## src/rtl/mem_arbiter.sv

```systemverilog
// Round-robin arbiter sharing one word-wide memory port between ICache refills
// and DCache refills/write-backs, each grant being one fixed-length line burst.
module mem_arbiter #(
  parameter int LINE_WORDS = 8,
  parameter int CNT_W      = 3
) (
  input  logic        clk,
  input  logic        rst,
  input  logic        i_req,
  input  logic [31:0] i_addr,
  output logic [31:0] i_rdata,
  output logic        i_rvalid,
  output logic        i_done,
  input  logic        d_req,
  input  logic        d_wr,
  input  logic [31:0] d_addr,
  input  logic [31:0] d_wdata,
  output logic        d_wdata_rd,
  output logic [31:0] d_rdata,
  output logic        d_rvalid,
  output logic        d_done,
  output logic        mem_req,
  output logic        mem_wr,
  output logic [31:0] mem_addr,
  output logic [31:0] mem_wdata,
  input  logic [31:0] mem_rdata,
  input  logic        mem_ack,
  output logic [1:0]  owner
);

  typedef enum logic [1:0] {
    IDLE  = 2'd0,
    BURST = 2'd1,
    DONE  = 2'd2
  } state_t;

  localparam int OFF_W = CNT_W + 2;
  localparam logic [CNT_W-1:0] CNT_LAST = CNT_W'(LINE_WORDS - 1);
  localparam logic [1:0] OWN_I = 2'b01;
  localparam logic [1:0] OWN_D = 2'b10;

  state_t           state;
  logic [CNT_W-1:0] cnt;
  logic             last_d;
  logic             grant_i;
  logic             grant_d;
  logic             unused_addr_bits;

  assign unused_addr_bits = ^{i_addr[OFF_W-1:0], d_addr[OFF_W-1:0]};

  // mem_wr is only ever set for a DCache write-back burst, so it qualifies both paths
  assign mem_wdata  = mem_wr ? d_wdata : 32'd0;
  assign d_wdata_rd = mem_wr & mem_ack;

  // Arbitration: a lone requester wins, a tie goes to whoever did not win last
  always_comb begin
    grant_i = 1'b0;
    grant_d = 1'b0;
    if (i_req && d_req) begin
      grant_i = last_d;
      grant_d = ~last_d;
    end else begin
      grant_i = i_req;
      grant_d = d_req;
    end
  end

  // Burst sequencer with all memory-side and cache-side status registered
  always_ff @(posedge clk or posedge rst) begin
    if (rst) begin
      state    <= IDLE;
      cnt      <= {CNT_W{1'b0}};
      last_d   <= 1'b0;
      owner    <= 2'b00;
      mem_req  <= 1'b0;
      mem_wr   <= 1'b0;
      mem_addr <= 32'd0;
      i_rdata  <= 32'd0;
      i_rvalid <= 1'b0;
      i_done   <= 1'b0;
      d_rdata  <= 32'd0;
      d_rvalid <= 1'b0;
      d_done   <= 1'b0;
    end else begin
      i_rvalid <= 1'b0;
      d_rvalid <= 1'b0;
      i_done   <= 1'b0;
      d_done   <= 1'b0;
      case (state)
        IDLE: begin
          if (grant_i || grant_d) begin
            state    <= BURST;
            cnt      <= {CNT_W{1'b0}};
            mem_req  <= 1'b1;
            owner    <= grant_d ? OWN_D : OWN_I;
            mem_wr   <= grant_d & d_wr;
            mem_addr <= grant_d ? {d_addr[31:OFF_W], {OFF_W{1'b0}}}
                                : {i_addr[31:OFF_W], {OFF_W{1'b0}}};
          end else begin
            state <= IDLE;
          end
        end
        BURST: begin
          if (mem_ack) begin
            cnt <= cnt + CNT_W'(1);
            if (!mem_wr) begin
              if (owner == OWN_I) begin
                i_rdata  <= mem_rdata;
                i_rvalid <= 1'b1;
              end else begin
                d_rdata  <= mem_rdata;
                d_rvalid <= 1'b1;
              end
            end
            if (cnt == CNT_LAST) begin
              state    <= DONE;
              mem_req  <= 1'b0;
              mem_wr   <= 1'b0;
              mem_addr <= 32'd0;
              i_done   <= (owner == OWN_I);
              d_done   <= (owner == OWN_D);
            end else begin
              mem_addr <= mem_addr + 32'd4;
            end
          end
        end
        DONE: begin
          last_d <= (owner == OWN_D);
          owner  <= 2'b00;
          state  <= IDLE;
        end
        default: begin
          state   <= IDLE;
          owner   <= 2'b00;
          mem_req <= 1'b0;
          mem_wr  <= 1'b0;
        end
      endcase
    end
  end

endmodule

```

## config.mk

```make
export PLATFORM = asap7
export DESIGN_NAME = mem_arbiter
export DESIGN_NICKNAME = d
export VERILOG_FILES = /design/src/rtl/mem_arbiter.sv
export SDC_FILE = /design/constraint.sdc
export NUM_CORES = 1
export LEC_CHECK = 0
export BUFFER_PORTS_ARGS = -buffer_cell BUFx2_ASAP7_75t_R
export CORE_UTILIZATION = 54
export CORNER = BC
export DETAILED_ROUTE_END_ITERATION = 8
export GPL_TIMING_DRIVEN = 1
export PLACE_DENSITY_LB_ADDON = 0.1
export RECOVER_POWER = 50
export SLEW_MARGIN = 0
export SYNTH_ARGS = -nofsm -noshare
export SYNTH_HDL_FRONTEND = slang
export SYNTH_SLANG_ARGS = --single-unit
```

## constraint.sdc

```tcl
# times in ps, capacitances in fF
create_clock -name clk -period 490 [get_ports clk]
set_input_delay 24.5 -clock clk [delete_from_list [all_inputs] [get_ports clk]]
set_output_delay 24.5 -clock clk [all_outputs]
set_load 10 [all_outputs]
```

==> summary.md, run 1 <==
| Metric | Value |
|---|---|
| Status | `complete, but fails checks` |
| Failing checks | `capacitance limit` |
| GRT busiest layer | `M2` |
| Core area | `156 um2` |
| Initial core utilization | `55.3%` |
| Vias in the first global route | `6988` |
| Site Rows | `46` |
| Clk_skew | `4.68 ps` |
| Grt ovf | `0` |
| Pwr dens | `20500 mW/mm2` |
| Final worst path period need | `349 ps` |
| Routed wire length | `2110 um` |
| DRC errors left | `0` |
| Mapped cell area | `86.4 um2` |
| Initial drt markers | `187` |
| YS warnings | `1` |
| CP cell instances | `INVx1 > AND2x2 > NAND2x1 > OR4x1 > BUFx3 > INVx1 > OA21x2` |
| Area leader, netlist | `DFFASRHQNx1` |
| Worst-Margin Slew | `299 ps` |
| Post-CTS Setup Bufs | `0` |
| # nets final | `1167` |
| I/O pin count | `271` |
| Antenna diode instance count | `0` |
| Global-route wire length before repair | `3290 um` |
| Max Freq | `2.87 GHz` |
| GPL Wtd Cong | `0.580` |
| Drt pass-1 iters | `3` |
| DRT antenna net count | `0` |
| Synth unique cells | `29` |
| CP arrival | `385 ps` |
| Crit path top cell by count | `INVx1` |
| WP depth | `7` |
| Leakage Power | `0.0604 uW` |
| Min-Delay Path Class | `in2reg` |
| CP Launch Type | `register` |
| DP HPWL | `1560 um` |
| CTS Buffer Depth | `2` |
| CP top delay family | `buffers and inverters` |
| Die footprint | `215 um2` |
| Clock buffer count from CTS | `9` |
| Slew Viols, Final | `0` |
| Critical path fanouts, max | `33` |
| CTS tree | `built` |
| Maxcap violations | `1` |
| GRT Overall Usage | `11.9%` |
| Top-count cell post-synth | `INVx1` |
| Max incr delay on CP | `95 ps` |
| Fin util | `73.6%` |
| Clock transition at the registers of the reported paths | `23 ps` |
| Crit path buf inv count | `3` |
| Fillers | `841` |
| Slew HR | `6.60%` |
| Commonest cells in the netlist | `117 x INVx1, 108 x DFFASRHQNx1, 79 x OA21x2` |
| CP required | `527 ps` |
| Post-synthesis simple-gate area fraction | `20.5%` |
| Mapped Avg Cell Area | `0.133 um2` |
| TNS Setup | `0 ps` |
| DR vias | `7318` |
| FF-to-FF path depth | `7` |
| RSZ-0062 raised after global routing | `no` |
| Post-Place Worst Slack | `157 ps` |
| GR Util M4 | `4.45%` |
| CTS H-tree depth | `3` |
| Share of layout cells above drive strength 1 | `52.4%` |
| CTS root buf | `BUFx4` |
| Crit Path Category | `reg2reg` |
| Main combinational cell family by area after synthesis | `compound AO/OA/AOI/OAI gates` |
| Clock sinks | `108` |
| CP max stage cell | `INVx1` |
| Seq cells post-synth | `108` |
| Final worst setup slack | `141 ps` |
| Finished Cell Area | `115 um2` |
| Average wire per standard cell | `1.87 um` |
| Post-DP Area | `110 um2` |
| Maximum vdd drop | `4.49 mV` |
| Synth Flop Type | `DFFASRHQNx1` |
| Skew-Pair Late Insertion Delay | `50 ps` |
| Resized Gates After CTS | `0` |
| M3 track demand over resource | `22.9%` |
| Via density | `6.48` |
| Area delta synth->final | `33.0%` |
| Post-synthesis compound-gate area fraction | `22.2%` |
| Ys async rst share | `100%` |
| Final Hold Viols | `0` |
| M2 Use GR | `26.0%` |
| Tot Pwr | `2360 uW` |
| Pin count of the biggest net entering global routing | `63` |
| XOR/XNOR share of the synthesized area | `0.928%` |
| Final setup viols | `0` |
| Fin crit share | `71.2%` |
| Adder-Cell Fraction of Synth Area | `0%` |
| Hold path cells | `3` |
| Area contributors post-synth | `DFFASRHQNx1 47%, OA21x2 9.3%, OR2x2 7.3%` |
| Sequential fraction of the synthesis area | `47.4%` |
| CP Capture Type | `register` |
| Number of port buffers | `258` |
| Chip Width | `14.7 um` |
| Die Height | `14.7 um` |
| Synth top area share | `47.4%` |
| Mapped Cells | `649` |
==> flip-flops by register name (all words and copies together), names as in the netlist <==
signal,count
cnt,3
d_done,1
d_rdata,32
d_rvalid,1
i_done,1
i_rdata,32
i_rvalid,1
last_d,1
mem_addr,30
mem_req,1
mem_wr,1
owner,2
state,2
==> power breakdown <==
part / internal, uW / leakage (uW) / switching, uW
logic: 512 / 0.0462 / 993
registers: 562 / 0.0127 / 95.7
clock network: 86.3 / 0.00147 / 108
==> worst register-to-register path: cells and delay by family, from the launching register on <==
family                 cells  stage delay, ps
AO/OA/AOI/OAI              1              42
AND/OR/NAND/NOR            3              72
buffers and inverters      3             163
flip-flops                 1              59
==> final cells by class <==
cell class	count	area [um2]	share of cell area (%)
well taps	92	2.68	2.33
tie cells	110	4.81	4.19
flip-flops and latches	108	40.9	35.6
repair buffers	299	21.8	19.0
clock buffers	13	1.63	1.42
inverters	117	5.12	4.45
clock inverters	2	0.175	0.152
multi-input cells	388	37.8	32.9
==> worst paths after layout <==
kind	start	slack (ps)	endpoint
max reg2reg	state[0]	141	i_rdata[26]
min reg2reg	owner[0]	43	d_done
max	state[0]	141	i_rdata[26]
min	i_addr[12]	2	mem_addr[12]
min in group asynchronous	rst	50	mem_wr
max in group asynchronous	rst	276	i_rdata[20]
==> placed cells by master, fill, tap and decap left out, types with 6 or more instances in the layout <==
cell         count
AND3x1           8
NOR2x1          14
AND2x2          60
DFFASRHQNx1    108
TIEHIx1        108
INVx1          117
OR2x2           72
OR4x1            6
BUFx4            9
AO32x1          15
AO22x1          10
NAND2x1         12
OAI21x1          8
OA21x2          79
AO222x2          6
OR3x1           15
AO21x1          62
BUFx2          298
==> metal layers <==
metal  share of wire, %  routed length (um)
M7                    0                   0
M5                  7.4                 157
M6                    0                   0
M2                   32                 683
M4                   14                 298
M3                   46                 972
==> timing repair <==
item | 4_1_cts | 5_1_grt
hold buffers | 37 | 1
endpoints found under the hold margin | 68 | 1
endpoints found under the setup margin | 0 | 0
==> stage by stage <==
step / hold slack, ps / cells
5_1_grt: 0.00865 / 1129
3_3_place_gp: 40.5 / 1076
2_1_floorplan: 28.2 / 757
6_report: 2.44 / 1129
4_1_cts: 0.987 / 1128
3_5_place_dp: 40.6 / 1076
==> cell families after synthesis <==
family	Yosys count
AND/OR/NAND/NOR	198
AO/OA/AOI/OAI	185
buffers and inverters	151
flip-flops	108
XOR/XNOR	5
other	2
Note: power is estimated with default switching activity, not from simulation.
==> run 2, diff against run 1 <==
- ABC_AREA: unset -> 1
- CORE_UTILIZATION: 54 -> 47
- clock period: 490 -> 280 ps (I/O delays scaled with it)
==> run 2 against run 1 <==
  * The run ends with capacitance limit, slew limit unresolved
  * Cell area up 21%
  * Sequential cell count unchanged
  * Combinational power up 120%
  * Cell count up 26%
  * Largest power group unchanged
  * Non-clock buffer count up 176
  * Maximum frequency up 31%
  * Die area up 25%
  * Critical path depth up 1
  * First-iteration DRC count down 55%
  * Sequential share of layout area down 6.1 points
  * Utilization down 4.5 points
==> summary.md, run 2 <==
| Metric | Value |
|---|---|
| Status | `complete, but fails checks` |
| Failing checks | `capacitance limit, slew limit` |
| Pin count of the biggest net entering global routing | `109 (+73%)` |
| Synth Flop Type | `DFFASRHQNx1` |
| Net Sw Frac | `53.0% (+2.2 points)` |
| Area contributors post-synth | `DFFASRHQNx1 42%, NOR2x1 9.4%, INVx1 6.0%` |
| Site Rows | `52 (+13%)` |
| Chip Width | `16.4 um (+12%)` |
| Mapped Cells | `754 (+16%)` |
| WL M2 | `904 um (+32%)` |
| Leakage Power | `0.0684 uW (+13%)` |
| Top-count cell post-synth | `INVx1` |
| Most common cell after layout, fill and taps aside | `BUFx2` |
| Post-CTS Setup Bufs | `0 (unchanged)` |
| CP cell instances | `AND2x4 > OA21x2 > NOR2x2 > INVx3 > OA21x2 > BUFx2 > AOI22x1 > BUFx2` |
| Routed wire length | `2500 um (+18%)` |
| Worst r2r src | `state[1]` |
| DRT antenna net count | `0 (unchanged)` |
| Initial core utilization | `48.2% (-7.1 points)` |
| DR vias | `8547 (+17%)` |
| Max incr delay on CP | `60 ps (-35 ps)` |
| Global-route wire length before repair | `3970 um (+21%)` |
| FF-to-FF path depth | `8 (+1)` |
| Pwr dens | `35100 mW/mm2 (+71%)` |
| Drt pass-1 iters | `3 (unchanged)` |
| Slew Viols, Final | `109 (+109)` |
| Comb power frac | `68.0% (+4.2 points)` |
| Clock power frac | `7.1% (-1.2 points)` |
| DR WL M3 | `1150 um (+18%)` |
| Register-to-register setup slack | `14 ps (-127 ps)` |
| Maximum vdd drop | `10.0 mV (+120%)` |
| Worst R2R End | `mem_addr[9]` |
| YS warnings | `1 (unchanged)` |
| CP required | `321 ps (-206 ps)` |
| Clock sinks | `108 (unchanged)` |
| CP top delay family | `simple AND/OR/NAND/NOR gates` |
| Final Hold Viols | `0 (unchanged)` |
| GRT Overall Usage | `11.4% (-0.52 points)` |
| DRC errors left | `0 (unchanged)` |
| Sequential fraction of the synthesis area | `42.2% (-5.1 points)` |
| Area leader, netlist | `DFFASRHQNx1` |
| # nets final | `1445 (+24%)` |
| Clk_skew | `5.41 ps (+0.725 ps)` |
| Number of port buffers | `258 (unchanged)` |
| Fin Hold WS | `1.92 ps (-0.523 ps)` |
| Synth top area share | `42.2% (-5.1 points)` |
| Critical path origin | `state[1]` |
| Share of layout cells above drive strength 1 | `47.4% (-4.9 points)` |
| Die footprint | `268 um2 (+25%)` |
| Min-Delay Path Class | `in2reg` |
| Final setup viols | `0 (unchanged)` |
| TNS Setup | `0 ps (unchanged)` |
| CTS Buffer Depth | `2 (unchanged)` |
| Top Registers | `d_rdata (32), i_rdata (32), mem_addr (30)` |
| Mapped Avg Cell Area | `0.129 um2 (-3.5%)` |
| Die Height | `16.4 um (+12%)` |
| Fin util | `69.1% (-4.5 points)` |
| CTS root buf | `BUFx4` |
| Seq cells post-synth | `108 (unchanged)` |
| Psw | `2590 uW (+120%)` |
| Ys async rst share | `100% (unchanged)` |
| Worst-Margin Slew | `415 ps (+116 ps)` |
| Via density | `6.02 (-7.1%)` |
| WL M4 | `303 um (+1.7%)` |
| Clock transition at the registers of the reported paths | `25 ps (+2 ps)` |
| Most frequent cells in the layout | `467 x BUFx2, 130 x INVx1, 108 x DFFASRHQNx1, 108 x TIEHIx1, 104 x NOR2x1` |
| Setup crit end | `mem_addr[9]` |
| Critical path fanouts, max | `18 (-45%)` |
| I/O pin count | `271 (unchanged)` |
| Area delta synth->final | `43.3%` |
| CTS H-tree depth | `3 (unchanged)` |
| DP HPWL | `1770 um (+13%)` |
| CTS tree | `built` |
| Synth unique cells | `30 (+3.4%)` |
| CP arrival | `307 ps (-79 ps)` |
| RSZ-0062 raised after global routing | `no` |
| Final worst path period need | `266 ps (-82.7 ps)` |
| Vias in the first global route | `8291 (+19%)` |
| GPL Wtd Cong | `0.569 (-2.0%)` |
| Skew-Pair Late Insertion Delay | `53 ps (+2 ps)` |
| Commonest cells in the netlist | `132 x INVx1, 108 x DFFASRHQNx1, 104 x NOR2x1` |
| Slew HR | `-29.7% (-36 points)` |
| Average wire per standard cell | `1.76 um (-6.0%)` |
| Share of power burned in registers | `24.9% (-3.0 points)` |
| Mapped cell area | `96.9 um2 (+12%)` |
| Grt ovf | `0 (unchanged)` |
| CP Launch Type | `register` |
| Crit Path Category | `reg2reg` |
| Max Freq | `3.76 GHz (+31%)` |
| Crit path buf inv count | `3 (unchanged)` |
| CP max stage cell | `DFFASRHQNx1` |
| Pint | `2290 uW (+98%)` |
| Core area | `201 um2 (+29%)` |
| Maxcap violations | `1 (unchanged)` |
| WP depth | `8 (+1)` |
| Fin crit share | `95.1% (+24 points)` |
| CP Capture Type | `register` |
| Initial drt markers | `85 (-55%)` |
| Antenna diode instance count | `0 (unchanged)` |
| Clock buffer count from CTS | `9 (unchanged)` |
[run 2: cell types whose count changed in the layout (fill, tap and decap cells not counted), sizes merged, moves of 16 or more]
cell   before  now
AOI21       2   18
OR2        72    0
OAI21       8   42
INV       119  138
NAND2      12   57
OR3        19    0
AND3        8   51
NOR2       14  107
AO21       62   78
OA21       79   29
BUF       312  485
[run 2: final cells by class]
class	instances	area (um2)
clock inverter	6	1.55
multi-input combinational	471	46.5
inverter	136	6.05
fill	1137	62.1
tie	110	4.81
tap	104	3.03
clock buffer	10	1.09
sequential	108	40.9
timing repair buffer	475	34.9
[run 2: cells by family after synthesis]
group | after synthesis | share of synthesized area (%)
AOI/OAI and AO/OA | 182 | 20.1
xor gates and xnor gates | 9 | 1.49
buffers and inverters | 173 | 9.73
DFF | 108 | 42.2
other | 2 | 0.0903
and+or+nand+nor | 280 | 26.3
[run 2: what timing repair did]
action | CTS | global route
endpoints found under the hold margin | 130 | 3
hold buffers | 206 | 2
endpoints found under the setup margin | 0 | 32
resized for setup | 0 | 1
[run 2: worst reg2reg max path, delay by kind of cell (launching register included)]
family | cells | stage delay [ps]
DFF | 1 | 60
AOI/OAI and AO/OA | 3 | 69
and+or+nand+nor | 2 | 66
buffers and inverters | 3 | 62
[run 2: layer usage]
layer	share of wire [%]	track usage (%)
M2	36	26.2
M3	46	22.1
M4	12	3.88
M5	5.6	4.17
M6	0	0
M7	0	0
[run 2: worst min path at each step]
stage	cells past startpoint	end	startpoint	slack, ps
2_1_floorplan	2	mem_addr[6]	i_addr[6]	17
3_3_place_gp	2	mem_wr	d_wr	29
3_5_place_dp	2	mem_wr	d_wr	30
4_1_cts	6	mem_addr[18]	d_addr[18]	0.9
5_1_grt	5	state[0]	mem_ack	2
6_report	6	mem_addr[18]	d_addr[18]	2
[run 2: through the flow]
| stage | instances | total power (uW) | area (um2) | setup slack (ps) |
|---|---|---|---|---|
| global placement | 1196 | 4210 | 121 | 47.0 |
| CTS | 1418 | 4870 | 139 | 0.920 |
| floorplan | 862 | 3720 | 102 | 66.9 |
| finish | 1420 | 4880 | 139 | 13.8 |
| detailed placement | 1196 | 4220 | 121 | 45.8 |
| global route | 1420 | 5030 | 139 | 6.83 |
[run 2: power by group through the flow]
stage / Sequential, uW / Combinational (uW) / Clock [uW]
3_5_place_dp: 1230 / 2990 / 0
6_report: 1210 / 3320 / 346
4_1_cts: 1210 / 3320 / 347
2_1_floorplan: 1190 / 2530 / 0
3_3_place_gp: 1220 / 2980 / 0
5_1_grt: 1230 / 3430 / 365
